This run uses the ASAP7 PDK with modified .lib files. The gates' delay, capacitance and power values were changed, so the results differ from those of the original ASAP7. The other PDK files (.lef, .gds, wire RC) are unchanged.

[src/rtl/modulo_controle_jogo_pkg.sv]
// Shared encodings and small helpers for the naval-battle game-flow controller.
package modulo_controle_jogo_pkg;

  typedef enum logic [2:0] {
    POSICIONA,
    ATAQUE,
    AVALIA,
    VITORIA,
    DERROTA
  } estado_t;

  localparam logic [1:0] ST_POSICIONANDO = 2'b00;
  localparam logic [1:0] ST_ATACANDO     = 2'b01;
  localparam logic [1:0] ST_VITORIA      = 2'b10;
  localparam logic [1:0] ST_DERROTA      = 2'b11;

  localparam logic [1:0] RES_NENHUM    = 2'b00;
  localparam logic [1:0] RES_AGUA      = 2'b01;
  localparam logic [1:0] RES_ACERTO    = 2'b10;
  localparam logic [1:0] RES_REJEITADO = 2'b11;

  // Board is 7 lines x 5 columns; highest legal index of each.
  localparam logic [2:0] LINHA_MAX  = 3'd6;
  localparam logic [2:0] COLUNA_MAX = 3'd4;

  localparam logic [3:0] CONT_SAT = 4'd15;

  function automatic logic alvo_valido(input logic [5:0] alvo);
    return (alvo[5:3] <= LINHA_MAX) && (alvo[2:0] <= COLUNA_MAX);
  endfunction

  function automatic logic [3:0] inc_sat(input logic [3:0] v);
    return (v == CONT_SAT) ? v : v + 4'd1;
  endfunction

  function automatic logic [3:0] dec_sat(input logic [3:0] v);
    return (v == 4'd0) ? v : v - 4'd1;
  endfunction

  function automatic logic [1:0] status_de(input estado_t e);
    case (e)
      POSICIONA: return ST_POSICIONANDO;
      VITORIA:   return ST_VITORIA;
      DERROTA:   return ST_DERROTA;
      default:   return ST_ATACANDO;
    endcase
  endfunction

endpackage

[src/rtl/modulo_controle_jogo_if.sv]
// Board-side bundle: raw button, target selection, matrix cell bits, strobes and status.
interface modulo_controle_jogo_if;
  logic       button_clk;
  logic [5:0] hh2;
  logic       cell_navio;
  logic       cell_atacada;
  logic       po_load;
  logic       at_write;
  logic       mat_clr;
  logic [1:0] status;
  logic [1:0] resultado;
  logic [3:0] ataques_rest;
  logic [3:0] acertos;

  modport master (
    input  button_clk, hh2, cell_navio, cell_atacada,
    output po_load, at_write, mat_clr, status, resultado, ataques_rest, acertos
  );

  modport slave (
    output button_clk, hh2, cell_navio, cell_atacada,
    input  po_load, at_write, mat_clr, status, resultado, ataques_rest, acertos
  );
endinterface

[src/rtl/modulo_debounce_pulso.sv]
// Button conditioning: 2-FF synchronizer, debounce counter, one-cycle pulse on press (high->low).
module modulo_debounce_pulso #(
  parameter int DEB_CYCLES = 500000
) (
  input  logic clk,
  input  logic rst,
  input  logic btn_n_i,
  output logic conf_o
);

  localparam int             CNT_W = $clog2(DEB_CYCLES + 1);
  localparam logic [CNT_W-1:0] LIM = CNT_W'(DEB_CYCLES - 1);

  logic [1:0]       sync_q;
  logic             nivel_q, nivel_d;
  logic [CNT_W-1:0] cnt_q, cnt_d;
  logic             conf_q, conf_d;

  // cnt_q counts consecutive samples that disagree with the accepted level.
  always_comb begin
    nivel_d = nivel_q;
    cnt_d   = cnt_q;
    if (sync_q[1] == nivel_q) begin
      cnt_d = '0;
    end else if (cnt_q == LIM) begin
      nivel_d = sync_q[1];
      cnt_d   = '0;
    end else begin
      cnt_d = cnt_q + CNT_W'(1);
    end
    conf_d = nivel_q & ~nivel_d;
  end

  always_ff @(posedge clk or posedge rst) begin
    if (rst) begin
      sync_q  <= 2'b11;
      nivel_q <= 1'b1;
      cnt_q   <= '0;
      conf_q  <= 1'b0;
    end else begin
      sync_q  <= {sync_q[0], btn_n_i};
      nivel_q <= nivel_d;
      cnt_q   <= cnt_d;
      conf_q  <= conf_d;
    end
  end

  assign conf_o = conf_q;

endmodule

[src/rtl/modulo_controle_jogo.sv]
// Game-flow FSM: placement, attacks, evaluation and end-of-game, with registered strobes and counters.
module modulo_controle_jogo
  import modulo_controle_jogo_pkg::*;
#(
  parameter int DEB_CYCLES   = 500000,
  parameter int MAX_ATAQUES  = 12,
  parameter int HITS_VITORIA = 6
) (
  input  logic                          clk,
  input  logic                          clr,
  modulo_controle_jogo_if.master        bus
);

  localparam logic [3:0] ATAQUES_INI = 4'(MAX_ATAQUES);
  localparam logic [3:0] HITS_ALVO   = 4'(HITS_VITORIA);

  logic conf;

  modulo_debounce_pulso #(.DEB_CYCLES(DEB_CYCLES)) u_debounce (
    .clk     (clk),
    .rst     (clr),
    .btn_n_i (bus.button_clk),
    .conf_o  (conf)
  );

  estado_t    estado_q, estado_d;
  logic       po_load_q, po_load_d;
  logic       at_write_q, at_write_d;
  logic       mat_clr_q, mat_clr_d;
  logic [1:0] status_q, status_d;
  logic [1:0] resultado_q, resultado_d;
  logic [3:0] ataques_q, ataques_d;
  logic [3:0] acertos_q, acertos_d;

  always_comb begin
    estado_d    = estado_q;
    po_load_d   = 1'b0;
    at_write_d  = 1'b0;
    mat_clr_d   = 1'b0;
    resultado_d = resultado_q;
    ataques_d   = ataques_q;
    acertos_d   = acertos_q;

    case (estado_q)
      POSICIONA: begin
        if (conf) begin
          po_load_d = 1'b1;
          estado_d  = ATAQUE;
        end
      end
      ATAQUE: begin
        if (conf) begin
          if (!alvo_valido(bus.hh2) || bus.cell_atacada) begin
            resultado_d = RES_REJEITADO;
          end else begin
            at_write_d = 1'b1;
            ataques_d  = dec_sat(ataques_q);
            if (bus.cell_navio) begin
              acertos_d   = inc_sat(acertos_q);
              resultado_d = RES_ACERTO;
            end else begin
              resultado_d = RES_AGUA;
            end
            estado_d = AVALIA;
          end
        end
      end
      // Counters already hold the post-attack values here; victory is tested first.
      AVALIA: begin
        if (acertos_q == HITS_ALVO)   estado_d = VITORIA;
        else if (ataques_q == 4'd0)   estado_d = DERROTA;
        else                          estado_d = ATAQUE;
      end
      VITORIA, DERROTA: begin
        if (conf) begin
          mat_clr_d   = 1'b1;
          ataques_d   = ATAQUES_INI;
          acertos_d   = 4'd0;
          resultado_d = RES_NENHUM;
          estado_d    = POSICIONA;
        end
      end
      default: estado_d = POSICIONA;
    endcase

    status_d = status_de(estado_d);
  end

  always_ff @(posedge clk or posedge clr) begin
    if (clr) begin
      estado_q    <= POSICIONA;
      po_load_q   <= 1'b0;
      at_write_q  <= 1'b0;
      mat_clr_q   <= 1'b0;
      status_q    <= ST_POSICIONANDO;
      resultado_q <= RES_NENHUM;
      ataques_q   <= ATAQUES_INI;
      acertos_q   <= 4'd0;
    end else begin
      estado_q    <= estado_d;
      po_load_q   <= po_load_d;
      at_write_q  <= at_write_d;
      mat_clr_q   <= mat_clr_d;
      status_q    <= status_d;
      resultado_q <= resultado_d;
      ataques_q   <= ataques_d;
      acertos_q   <= acertos_d;
    end
  end

  assign bus.po_load      = po_load_q;
  assign bus.at_write     = at_write_q;
  assign bus.mat_clr      = mat_clr_q;
  assign bus.status       = status_q;
  assign bus.resultado    = resultado_q;
  assign bus.ataques_rest = ataques_q;
  assign bus.acertos      = acertos_q;

endmodule

[src/flat_wrapper.sv]
// flat-port wrapper written by rule: the top's interface ports become plain ports
module modulo_controle_jogo_flat import modulo_controle_jogo_pkg::*;
#(
  parameter int DEB_CYCLES   = 500000,
  parameter int MAX_ATAQUES  = 12,
  parameter int HITS_VITORIA = 6
)
  (clk, clr, bus_button_clk, bus_hh2, bus_cell_navio, bus_cell_atacada, bus_po_load, bus_at_write, bus_mat_clr, bus_status, bus_resultado, bus_ataques_rest, bus_acertos);
  modulo_controle_jogo_if bus_i ();
  input  logic clk;
  input  logic clr;
  input wire logic [$bits(bus_i.button_clk)-1:0] bus_button_clk;
  input wire logic [$bits(bus_i.hh2)-1:0] bus_hh2;
  input wire logic [$bits(bus_i.cell_navio)-1:0] bus_cell_navio;
  input wire logic [$bits(bus_i.cell_atacada)-1:0] bus_cell_atacada;
  output wire logic [$bits(bus_i.po_load)-1:0] bus_po_load;
  output wire logic [$bits(bus_i.at_write)-1:0] bus_at_write;
  output wire logic [$bits(bus_i.mat_clr)-1:0] bus_mat_clr;
  output wire logic [$bits(bus_i.status)-1:0] bus_status;
  output wire logic [$bits(bus_i.resultado)-1:0] bus_resultado;
  output wire logic [$bits(bus_i.ataques_rest)-1:0] bus_ataques_rest;
  output wire logic [$bits(bus_i.acertos)-1:0] bus_acertos;
  assign bus_i.button_clk = bus_button_clk;
  assign bus_i.hh2 = bus_hh2;
  assign bus_i.cell_navio = bus_cell_navio;
  assign bus_i.cell_atacada = bus_cell_atacada;
  assign bus_po_load = bus_i.po_load;
  assign bus_at_write = bus_i.at_write;
  assign bus_mat_clr = bus_i.mat_clr;
  assign bus_status = bus_i.status;
  assign bus_resultado = bus_i.resultado;
  assign bus_ataques_rest = bus_i.ataques_rest;
  assign bus_acertos = bus_i.acertos;
  modulo_controle_jogo #(.DEB_CYCLES(DEB_CYCLES), .MAX_ATAQUES(MAX_ATAQUES), .HITS_VITORIA(HITS_VITORIA)) u_core (.clk(clk), .clr(clr), .bus(bus_i));
endmodule
[config.mk]
export PLATFORM = asap7
export DESIGN_NAME = modulo_controle_jogo_flat
export DESIGN_NICKNAME = d
export VERILOG_FILES = /design/src/rtl/modulo_controle_jogo_pkg.sv /design/src/rtl/modulo_controle_jogo_if.sv /design/src/rtl/modulo_debounce_pulso.sv /design/src/rtl/modulo_controle_jogo.sv /design/src/flat_wrapper.sv
export SDC_FILE = /design/constraint.sdc
export NUM_CORES = 1
export LEC_CHECK = 0
export BUFFER_PORTS_ARGS = -buffer_cell BUFx4_ASAP7_75t_R
export CORE_MARGIN = 1.2
export CORE_UTILIZATION = 30
export CORNER = WC
export DETAILED_ROUTE_END_ITERATION = 6
export GPL_ROUTABILITY_DRIVEN = 0
export HOLD_SLACK_MARGIN = 5.0
export MAX_ROUTING_LAYER = M5
export PLACE_DENSITY = 0.46
export SLEW_MARGIN = 10
export SYNTH_ARGS = -nofsm -noshare
export SYNTH_HDL_FRONTEND = slang
export SYNTH_SLANG_ARGS = --single-unit
export WC_NLDM_LIB_FILES = /design/modified/asap7sc7p5t_AO_RVT_SS_nldm_211120.lib /design/modified/asap7sc7p5t_INVBUF_RVT_SS_nldm_220122.lib /design/modified/asap7sc7p5t_OA_RVT_SS_nldm_211120.lib /design/modified/asap7sc7p5t_SIMPLE_RVT_SS_nldm_211120.lib /design/modified/asap7sc7p5t_SEQ_RVT_SS_nldm_220123.lib
[constraint.sdc]
# times in ps, capacitances in fF
create_clock -name clk -period 410 [get_ports clk]
set_clock_uncertainty 5 [all_clocks]
set_input_delay 0 -clock clk [delete_from_list [all_inputs] [get_ports clk]]
set_output_delay 0 -clock clk [all_outputs]
set_load 0.5 [all_outputs]
[asap7_excerpts/config.mk]
# Excerpt of asap7/config.mk
# A value set with ?= is a default, which the design's own settings replace.
export DONT_USE_CELLS          = *x1p*_ASAP7* *xp*_ASAP7*
export DONT_USE_CELLS          += SDF* ICG*
export IO_PLACER_H             ?= M4
export IO_PLACER_V             ?= M5
export PLACE_DENSITY ?= 0.60
export MIN_ROUTING_LAYER       ?= M2
export MIN_CLK_ROUTING_LAYER   ?= M4
export MAX_ROUTING_LAYER       ?= M7
[asap7_excerpts/tech.lef]
# Excerpt of asap7/lef/asap7_tech_1x_201209.lef
LAYER M2
  TYPE ROUTING ;
  DIRECTION HORIZONTAL ;
  WIDTH 0.018 ;
  PITCH 0.045 0.036 ;
END M2
LAYER M3
  TYPE ROUTING ;
  DIRECTION VERTICAL ;
  PITCH 0.036 ;
  WIDTH 0.018 ;
END M3
LAYER M4
  TYPE ROUTING ;
  DIRECTION HORIZONTAL ;
  PITCH 0.048 ;
  WIDTH 0.024 ;
END M4
LAYER M5
  TYPE ROUTING ;
  DIRECTION VERTICAL ;
  PITCH 0.048 ;
  WIDTH 0.024 ;
END M5
LAYER M6
  TYPE ROUTING ;
  DIRECTION HORIZONTAL ;
  PITCH 0.064 ;
  WIDTH 0.032 ;
END M6
LAYER M7
  TYPE ROUTING ;
  DIRECTION VERTICAL ;
  PITCH 0.064 ;
  WIDTH 0.032 ;
  TYPE ROUTING ;
  DIRECTION VERTICAL ;
END M7
# Excerpt of asap7/lef/asap7sc7p5t_28_R_1x_220121a.lef
SITE asap7sc7p5t
  CLASS CORE ;
  SIZE 0.054 BY 0.270 ;
END asap7sc7p5t
[asap7_excerpts/setRC.tcl]
# Excerpt of asap7/setRC.tcl
# kohm/um and fF/um, for estimates until the routed wires are extracted.
set_layer_rc -layer M2 -resistance 4.62311E-02 -capacitance 1.84542E-01
set_layer_rc -layer M3 -resistance 3.63251E-02 -capacitance 1.53955E-01
set_layer_rc -layer M4 -resistance 2.03083E-02 -capacitance 1.89434E-01
set_layer_rc -layer M5 -resistance 1.93005E-02 -capacitance 1.71593E-01
set_layer_rc -layer M6 -resistance 1.18619E-02 -capacitance 1.76146E-01
set_layer_rc -layer M7 -resistance 1.25311E-02 -capacitance 1.47030E-01
set_wire_rc -signal -resistance 3.23151E-02 -capacitance 1.73323E-01
set_wire_rc -clock -resistance 5.13971E-02 -capacitance 1.44549E-01
[asap7_excerpts/modified/cells.lib]
/* modified .lib (not the original values) */
/* Excerpt of the modified library that the flow read. It holds, for a selection of cell families,
   the type with the most total area after synthesis. It also covers part of the worst setup path
   after synthesis. Some of that path's arcs have their delay table, with only the index points near
   the path's slews and loads. Where several tables fit an arc's edges, the slowest sets its delay;
   tables that set no delay on this path are left out. Further tables are examples, with their first
   few index points only. Units and nominal conditions, the same in each file, are given once.
   Everything else is left out. */
/* /design/modified/asap7sc7p5t_AO_RVT_SS_nldm_211120.lib (modified) */
library (asap7sc7p5t_AO_RVT_SS_nldm_211120) {
  delay_model : table_lookup;
  capacitive_load_unit (1,ff);
  leakage_power_unit : "1pW";
  time_unit : "1ps";
  voltage_unit : "1V";
  nom_voltage : 0.63;
  lu_table_template (delay_template_7x7_x1) {
    variable_1 : input_net_transition;
    variable_2 : total_output_net_capacitance;
  }
  cell (AOI21x1_ASAP7_75t_R) {
    area : 0.11664;
    leakage_power () {
      value : 1049.09;
    }
    pin (Y) {
      direction : output;
      function : "(!A1 * !B) + (!A2 * !B)";
      timing () {
        related_pin : "A1";
        timing_sense : negative_unate;
        timing_type : combinational;
        cell_rise (delay_template_7x7_x1) {
          index_1 ("5, 10");
          index_2 ("0.36, 0.72");
          values ( \
            "11.5627, 13.9226", \
            "12.7041, 15.0811" \
          );
        }
      }
    }
    pin (A1) {
      direction : input;
      capacitance : 0.9368;
    }
    pin (A2) {
      direction : input;
      capacitance : 0.80567;
    }
    pin (B) {
      direction : input;
      capacitance : 0.970378;
    }
  }
}
/* /design/modified/asap7sc7p5t_INVBUF_RVT_SS_nldm_220122.lib (modified) */
library (asap7sc7p5t_INVBUF_RVT_SS_nldm_211120) {
  lu_table_template (delay_template_7x7_x1) {
    variable_1 : input_net_transition;
    variable_2 : total_output_net_capacitance;
  }
  cell (BUFx2_ASAP7_75t_R) {
    area : 0.0729;
    leakage_power () {
      value : 942.95;
    }
    pin (Y) {
      direction : output;
      function : "A";
      timing () {
        related_pin : "A";
        timing_sense : positive_unate;
        timing_type : combinational;
        cell_rise (delay_template_7x7_x1) {
          index_1 ("5, 10, 20");
          index_2 ("1.44, 2.88");
          values ( \
            "19.0375, 23.1697", \
            "20.5173, 24.668", \
            "23.3197, 27.4329" \
          );
        }
      }
    }
    pin (A) {
      direction : input;
      capacitance : 0.53689;
    }
  }
  cell (INVx1_ASAP7_75t_R) {
    area : 0.04374;
    leakage_power () {
      value : 608.156;
    }
    pin (Y) {
      direction : output;
      function : "!A";
      timing () {
        related_pin : "A";
        timing_sense : negative_unate;
        timing_type : combinational;
        cell_rise (delay_template_7x7_x1) {
          index_1 ("5, 10, 20");
          index_2 ("0.72, 1.44, 2.88");
          values ( \
            "7.15394, 10.5288, 17.1927", \
            "8.42796, 11.8261, 18.4976", \
            "10.9512, 14.4207, 21.1072" \
          );
        }
      }
    }
    pin (A) {
      direction : input;
      capacitance : 0.480376;
    }
  }
}
/* /design/modified/asap7sc7p5t_OA_RVT_SS_nldm_211120.lib (modified) */
library (asap7sc7p5t_OA_RVT_SS_nldm_211120) {
  lu_table_template (delay_template_7x7_x1) {
    variable_1 : input_net_transition;
    variable_2 : total_output_net_capacitance;
  }
  cell (OA21x2_ASAP7_75t_R) {
    area : 0.10206;
    leakage_power () {
      value : 1547.32;
    }
    pin (Y) {
      direction : output;
      function : "(A1 * B) + (A2 * B)";
      timing () {
        related_pin : "A1";
        timing_sense : positive_unate;
        timing_type : combinational;
        cell_rise (delay_template_7x7_x1) {
          index_1 ("5, 10");
          index_2 ("1.44, 2.88");
          values ( \
            "36.8407, 43.9194", \
            "38.7086, 45.7971" \
          );
        }
      }
    }
    pin (A1) {
      direction : input;
      capacitance : 0.518135;
    }
    pin (A2) {
      direction : input;
      capacitance : 0.548353;
    }
    pin (B) {
      direction : input;
      capacitance : 0.536924;
    }
  }
}
/* /design/modified/asap7sc7p5t_SIMPLE_RVT_SS_nldm_211120.lib (modified) */
library (asap7sc7p5t_SIMPLE_RVT_SS_nldm_211120) {
  lu_table_template (delay_template_7x7_x1) {
    variable_1 : input_net_transition;
    variable_2 : total_output_net_capacitance;
  }
  power_lut_template (power_template_7x7_x1) {
    variable_1 : input_transition_time;
    variable_2 : total_output_net_capacitance;
  }
  cell (AND2x2_ASAP7_75t_R) {
    area : 0.08748;
    pin (Y) {
      direction : output;
      function : "(A * B)";
      timing () {
        related_pin : "B";
        timing_sense : positive_unate;
        timing_type : combinational;
        cell_rise (delay_template_7x7_x1) {
          index_1 ("5, 10, 20");
          index_2 ("1.44, 2.88");
          values ( \
            "25.1974, 30.3133", \
            "26.678, 31.7919", \
            "29.5762, 34.676" \
          );
        }
      }
    }
    pin (A) {
      direction : input;
      capacitance : 0.362472;
    }
    pin (B) {
      direction : input;
      capacitance : 0.397214;
    }
  }
  cell (AND3x1_ASAP7_75t_R) {
    area : 0.08748;
    leakage_power () {
      value : 814.212;
    }
    pin (Y) {
      direction : output;
      function : "(A * B * C)";
      internal_power () {
        related_pin : "C";
        rise_power (power_template_7x7_x1) {
          index_1 ("5, 10");
          index_2 ("0.72, 1.44, 2.88");
          values ( \
            "0.108233, 0.112255, 0.116391", \
            "0.10565, 0.109583, 0.113714" \
          );
        }
      }
    }
    pin (A) {
      direction : input;
      capacitance : 0.444421;
    }
    pin (B) {
      direction : input;
      capacitance : 0.414018;
    }
    pin (C) {
      direction : input;
      capacitance : 0.413378;
    }
  }
  cell (NAND2x1_ASAP7_75t_R) {
    area : 0.08748;
    leakage_power () {
      value : 571.144;
    }
    pin (Y) {
      direction : output;
      function : "(!A) + (!B)";
      timing () {
        related_pin : "A";
        timing_sense : negative_unate;
        timing_type : combinational;
        cell_rise (delay_template_7x7_x1) {
          index_1 ("5, 10, 20");
          index_2 ("0.72, 1.44");
          values ( \
            "19.6251, 25.8479", \
            "21.7807, 28.057", \
            "26.4189, 32.657" \
          );
        }
      }
      internal_power () {
        related_pin : "B";
        rise_power (power_template_7x7_x1) {
          index_1 ("5, 10");
          index_2 ("0.72, 1.44");
          values ( \
            "0.196639, 0.20279", \
            "0.188563, 0.196265" \
          );
        }
      }
    }
    pin (A) {
      direction : input;
      capacitance : 0.943397;
    }
    pin (B) {
      direction : input;
      capacitance : 0.942933;
    }
  }
  cell (NOR2x1_ASAP7_75t_R) {
    area : 0.08748;
    leakage_power () {
      value : 797.993;
    }
    pin (Y) {
      direction : output;
      function : "(!A * !B)";
      timing () {
        related_pin : "A";
        timing_sense : negative_unate;
        timing_type : combinational;
        cell_rise (delay_template_7x7_x1) {
          index_1 ("5, 10");
          index_2 ("0.72, 1.44");
          values ( \
            "9.90074, 13.2023", \
            "11.0595, 14.3856" \
          );
        }
      }
    }
    pin (A) {
      direction : input;
      capacitance : 0.789772;
    }
    pin (B) {
      direction : input;
      capacitance : 0.802749;
    }
  }
  cell (OR3x1_ASAP7_75t_R) {
    area : 0.08748;
    leakage_power () {
      value : 564.818;
    }
    pin (Y) {
      direction : output;
      function : "(A) + (B) + (C)";
      timing () {
        related_pin : "A";
        timing_sense : positive_unate;
        timing_type : combinational;
        cell_fall (delay_template_7x7_x1) {
          index_1 ("20, 40, 80");
          index_2 ("2.88, 5.76");
          values ( \
            "42.7513, 54.2298", \
            "46.8322, 58.3081", \
            "54.2944, 65.8946" \
          );
        }
      }
    }
    pin (A) {
      direction : input;
      capacitance : 0.593113;
    }
    pin (B) {
      direction : input;
      capacitance : 0.551775;
    }
    pin (C) {
      direction : input;
      capacitance : 0.552338;
    }
  }
  cell (OR4x1_ASAP7_75t_R) {
    area : 0.10206;
    pin (Y) {
      direction : output;
      function : "(A) + (B) + (C) + (D)";
      timing () {
        related_pin : "D";
        timing_sense : positive_unate;
        timing_type : combinational;
        cell_fall (delay_template_7x7_x1) {
          index_1 ("20, 40");
          index_2 ("1.44, 2.88, 5.76");
          values ( \
            "48.8569, 56.3273, 68.7002", \
            "51.2207, 58.6852, 71.0576" \
          );
        }
      }
    }
    pin (A) {
      direction : input;
      capacitance : 0.598307;
    }
    pin (B) {
      direction : input;
      capacitance : 0.55067;
    }
    pin (C) {
      direction : input;
      capacitance : 0.546321;
    }
    pin (D) {
      direction : input;
      capacitance : 0.566942;
    }
  }
  cell (TIEHIx1_ASAP7_75t_R) {
    area : 0.04374;
    leakage_power () {
      value : 0.733538;
    }
    pin (H) {
      direction : output;
      function : "1";
    }
  }
  cell (XOR2x2_ASAP7_75t_R) {
    area : 0.16038;
    leakage_power () {
      value : 2962.38;
    }
    pin (Y) {
      direction : output;
      function : "(A * !B) + (!A * B)";
      timing () {
        related_pin : "B";
        timing_sense : negative_unate;
        timing_type : combinational;
        when : "A";
        cell_rise (delay_template_7x7_x1) {
          index_1 ("20, 40");
          index_2 ("1.44, 2.88");
          values ( \
            "65.5488, 72.908", \
            "73.718, 81.0569" \
          );
        }
      }
    }
    pin (A) {
      direction : input;
      capacitance : 0.754057;
    }
    pin (B) {
      direction : input;
      capacitance : 0.802029;
    }
  }
}
/* /design/modified/asap7sc7p5t_SEQ_RVT_SS_nldm_220123.lib (modified) */
library (asap7sc7p5t_SEQ_RVT_SS_nldm_220123) {
  lu_table_template (delay_template_7x7) {
    variable_1 : input_net_transition;
    variable_2 : total_output_net_capacitance;
  }
  power_lut_template (passive_power_template_7x1) {
    variable_1 : input_transition_time;
  }
  cell (DFFASRHQNx1_ASAP7_75t_R) {
    area : 0.37908;
    leakage_power () {
      value : 2202.41;
    }
    pin (QN) {
      direction : output;
      function : "IQN";
      timing () {
        related_pin : "CLK";
        timing_sense : non_unate;
        timing_type : rising_edge;
        cell_fall (delay_template_7x7) {
          index_1 ("5, 10");
          index_2 ("2.88, 5.76");
          values ( \
            "82.0763, 98.3108", \
            "83.5425, 99.7659" \
          );
        }
      }
    }
    pin (CLK) {
      direction : input;
      capacitance : 0.360205;
      internal_power () {
        when : "(!D * !RESETN * !SETN * !QN)";
        rise_power (passive_power_template_7x1) {
          index_1 ("5, 10, 20");
          values ( \
            "0.248354, 0.246514, 0.243601" \
          );
        }
      }
    }
    pin (D) {
      direction : input;
      capacitance : 0.438083;
    }
    pin (RESETN) {
      direction : input;
      capacitance : 0.584341;
    }
    pin (SETN) {
      direction : input;
      capacitance : 0.85192;
    }
    ff (IQN,IQNN) {
      clear : "!SETN";
      clocked_on : "CLK";
      next_state : "!D";
      preset : "!RESETN";
    }
  }
}
(results with the modified .lib)
Use of the excerpt's cells after synthesis
{ "synth_cell_usage": {"columns": ["lib_cell", "n", "total_area_um2"], "rows": [
  ["DFFASRHQNx1", 41, 15.542],
  ["AND3x1", 23, 2.012],
  ["NAND2x1", 20, 1.750],
  ["BUFx2", 22, 1.604],
  ["INVx1", 27, 1.181],
  ["OR3x1", 11, 0.962],
  ["OA21x2", 9, 0.919],
  ["OR4x1", 7, 0.714],
  ["XOR2x2", 4, 0.642],
  ["AND2x2", 6, 0.525],
  ["NOR2x1", 6, 0.525],
  ["AOI21x1", 3, 0.350],
  ["TIEHIx1", 1, 0.044],
  ["other types (19)", 46, 5.686],
  ["all cells", 226, 32.455]
]} }

Slew, load and delay along the worst setup path after synthesis
No wires, ideal clock.
{ "synth_path_start": {"path_kind": "register to register", "launch_clock_arrival_ps": 0.0} }
{ "synth_path_arcs": {"columns": ["lib_cell", "arc", "edge_in_out", "input_slew_ps", "load_cap_fF", "cell_delay_ps", "out_arrival_ps"], "rows": [
  ["DFFASRHQNx1", "CLK to QN", "rise to fall", 0.0, 3.84, 86.0, 86.0],
  ["OR4x1", "A to Y", "fall to fall", 54.6, 3.04, 58.0, 144.0],
  ["OR3x1", "A to Y", "fall to fall", 34.1, 3.55, 48.3, 192.3],
  ["OR4x1", "D to Y", "fall to fall", 34.1, 2.08, 53.9, 246.2],
  ["XOR2x2", "B to Y", "fall to rise", 27.2, 0.40, 63.2, 309.3],
  ["AND2x2", "B to Y", "rise to rise", 16.3, 0.44, 25.0, 334.3]
]} }
{ "synth_capture": {"t_arrival_ps": 334.3, "required_ps": 378.6, "setup_slack_ps": 44.3} }

(results with the modified .lib)
==> reports/results.ini <==
[worst_setup_path]
path_cells = OR4x1 -> OR3x1 -> OR4x1 -> XOR2x2 -> AND2x2
cp_data_arrival_time_ps = 416
criticalPathCategory = reg -> reg
reg2reg_slack_ps = 24
crit_family = simple AND/OR/NAND/NOR gates
slowest_delay_ps = 93
crit_buf_inv = 0
cp.required_ps = 440
path_common_cell = OR4x1
worstSetupStartpointType = flop
path_max_fanout = 6
critPathCaptureType = flop
cp_slowest_cell = DFFASRHQNx1

[die]
row_count = 37
die_w_um = 12.8
dieArea_sq_um = 164
io_pins = 26
dieHeight_um = 12.8
core_region_area_sq_um = 103
start_util = 0.315

[timing]
min_period_ps = 386
finalSetupViolCount = 0
finalMaxSlewViolations = 0
slew_headroom = 0.519
fmax_mhz = 2590
rsz0062_at_grt = false
hold_viol_final = 0
max_slew.worst_pin.slew_ps = 154
fin_crit_sh = 0.941
tns_ps = 0
setup_ws_ps = 24.2

[status]
status = complete, no violations

[synthesis]
syn_avg_cell_area_sq_um = 0.144
yosysSeqAreaShare = 0.479
syn_inst = 226
ys_types = 32
syn_area_sq_um = 32.5
synth-seq-cells = 41
ys_warn_count = 1

[grt]
grt_pass1_wl_um = 968
gr-usage-all-layers = 0.0586
grt_pass1_vias = 1978
grt_overflow = 0
grt_max_degree = 26

[route]
drt_iter0_drc = 65
viasPerCell = 5.90
route.detailed.drc = 0
dr.pass1.iters = 4
drt-total-wl_um = 587
num_vias = 2159
ant_nets = 0
routedWlPerCell_um = 1.60

[clock_network]
clk_latency_ps = 60
cts_tree = built
clkTransAtPathRegs_ps = 39
postCtsResizedCells = 0
cts_root_buffer = BUFx2
h-tree-depth = 2
clockBufferDepth = 2
numCtsBuffers = 5
cts.sinks = 41

[worst_hold_path]
hold_class = in -> reg

[placed_design]
io_buffers = 25
dp_hpwl_um = 435
pre_cts_ws_ps = 34.0

[power]
total_power_mw = 0.123
p_leak_nw = 230
ir_worst_vdd_v = 0.000840
powerDensity_mw_per_mm2 = 3150

[finish]
antenna_cells = 0
areaGrowthSynthToFinish_pct = 20.1
final_util = 0.378
final_nets = 302
drive_above_1_share = 0.298

[flow_run]
drv_cap = 0

[cell usage in the layout (no fill, tap or decap), types with 2 or more instances in the layout]
cell type    count
TIEHIx1         41
INVx1           27
OR3x1           11
OAI21x1          6
OA21x2           9
OR5x1            3
BUFx4           25
XOR2x2           4
NAND2x1         20
AND3x1          23
AO21x1           3
NOR2x1           6
AND4x1           8
BUFx2           21
AOI21x1          3
AND2x2           6
BUFx3            2
DFFASRHQNx1     41
OR4x1            7
OR2x2            8
OA211x2          4
NAND3x2          2
[worst paths after layout]
check / endpoint / cells past startpoint / from
worst min register to register: u_core.u_debounce.sync_q[1] / 1 / u_core.u_debounce.sync_q[0]
max in group asynchronous: u_core.u_debounce.cnt_q[16] / 5 / clr
min in group asynchronous: u_core.u_debounce.conf_o / 4 / clr
worst max-delay path: u_core.u_debounce.cnt_q[16] / 5 / u_core.u_debounce.cnt_q[2]
worst max register to register: u_core.u_debounce.cnt_q[16] / 5 / u_core.u_debounce.cnt_q[2]
worst min-delay path: u_core.bus.resultado[0] / 4 / bus_cell_navio
[final cells by class]
class / instances / area (sq um)
multi-input cells: 133 / 13.9
fillers: 542 / 64.0
tie cells: 41 / 1.79
well taps: 74 / 2.16
clock buffers: 8 / 0.656
inverters: 28 / 1.24
flip-flops and latches: 41 / 15.5
repair buffers: 41 / 3.72
[cell families (layout without fill, tap and decap cells)]
| kind of cell | Yosys count | count (layout) | share of synthesized area |
|---|---|---|---|
| flops | 41 | 41 | 0.479 |
| simple gates | 97 | 97 | 0.287 |
| xor+xnor | 5 | 5 | 0.0252 |
| buf+inv | 51 | 77 | 0.0921 |
| other cells | 1 | 41 | 0.00135 |
| compound gates | 31 | 31 | 0.115 |
[cell usage after synthesis]
| library cell | count | share of area |
|---|---|---|
| AO21x1 | 3 | 0.0081 |
| BUFx2 | 22 | 0.049 |
| OR2x2 | 8 | 0.022 |
| XNOR2x1 | 1 | 0.0054 |
| AOI21x1 | 3 | 0.011 |
| AND5x1 | 1 | 0.0036 |
| XOR2x2 | 4 | 0.020 |
| NOR2x1 | 6 | 0.016 |
| NAND2x1 | 20 | 0.054 |
| BUFx6f | 1 | 0.0045 |
| OR5x1 | 3 | 0.011 |
| OR3x1 | 11 | 0.030 |
| AND4x1 | 8 | 0.025 |
| NAND3x2 | 2 | 0.018 |
| TIEHIx1 | 1 | 0.0013 |
| OA21x2 | 9 | 0.028 |
| AO31x2 | 1 | 0.0072 |
| OA211x2 | 4 | 0.014 |
| OAI21x1 | 6 | 0.022 |
| INVx1 | 27 | 0.036 |
| OR4x1 | 7 | 0.022 |
| OAI22x1 | 1 | 0.0045 |
| OA221x2 | 1 | 0.0072 |
| INVx2 | 1 | 0.0018 |
| AND3x1 | 23 | 0.062 |
| NAND2x2 | 1 | 0.0045 |
| AO221x1 | 1 | 0.0045 |
| DFFASRHQNx1 | 41 | 0.48 |
| AND2x2 | 6 | 0.016 |
| AND4x2 | 1 | 0.0036 |
| AOI211x1 | 1 | 0.0054 |
| AO32x1 | 1 | 0.0036 |
[report_power, final]
| part | switching (mW) | leakage, nW | internal [mW] | total [mW] |
|---|---|---|---|---|
| registers | 0.000766 | 44.2 | 0.0653 | 0.0661 |
| clock network | 0.0263 | 4.71 | 0.0158 | 0.0421 |
| logic | 0.00835 | 181 | 0.00611 | 0.0146 |
| total | 0.0354 | 230 | 0.0873 | 0.123 |
[flip-flops by register name (all words and copies together) (netlist names)]
name / cells
u_core.u_debounce.cnt_q: 19
u_core.bus.acertos: 4
u_core.bus.ataques_rest: 4
u_core.estado_q: 3
u_core.bus.resultado: 2
u_core.bus.status: 2
u_core.u_debounce.sync_q: 2
u_core.bus.at_write: 1
u_core.bus.mat_clr: 1
u_core.bus.po_load: 1
u_core.u_debounce.conf_o: 1
u_core.u_debounce.nivel_q: 1
[timing repair]
action                                  4_1_cts  5_1_grt
hold buffers                                  8        0
setup buffers                                 0        0
endpoints found under the setup margin        0        0
endpoints found under the hold margin        19        0
[per-stage QoR]
step	instances	area [sq um]	hold slack, ps
floorplan	266	34.2	-19.9
global placement	350	37.7	8.50
detailed placement	350	37.7	8.59
CTS	366	39.0	9.12
global route	366	39.0	8.30
finish	366	39.0	10.7
[metal layers]
layer	wire [um]	GRT usage	up-vias
M7	0	-	-
M6	0	-	0
M5	17	0.0139	0
M4	33	0.0145	24
M3	263	0.0795	81
M2	273	0.114	1220
M1	-	-	834
[worst reg2reg max path, delay by kind of cell, from the launching register on]
family,cells,stage delay (ps)
XOR/XNOR,1,65
flip-flops,1,93
AND/OR/NAND/NOR,4,200
No activity file was read; power rests on OpenSTA's default activity.
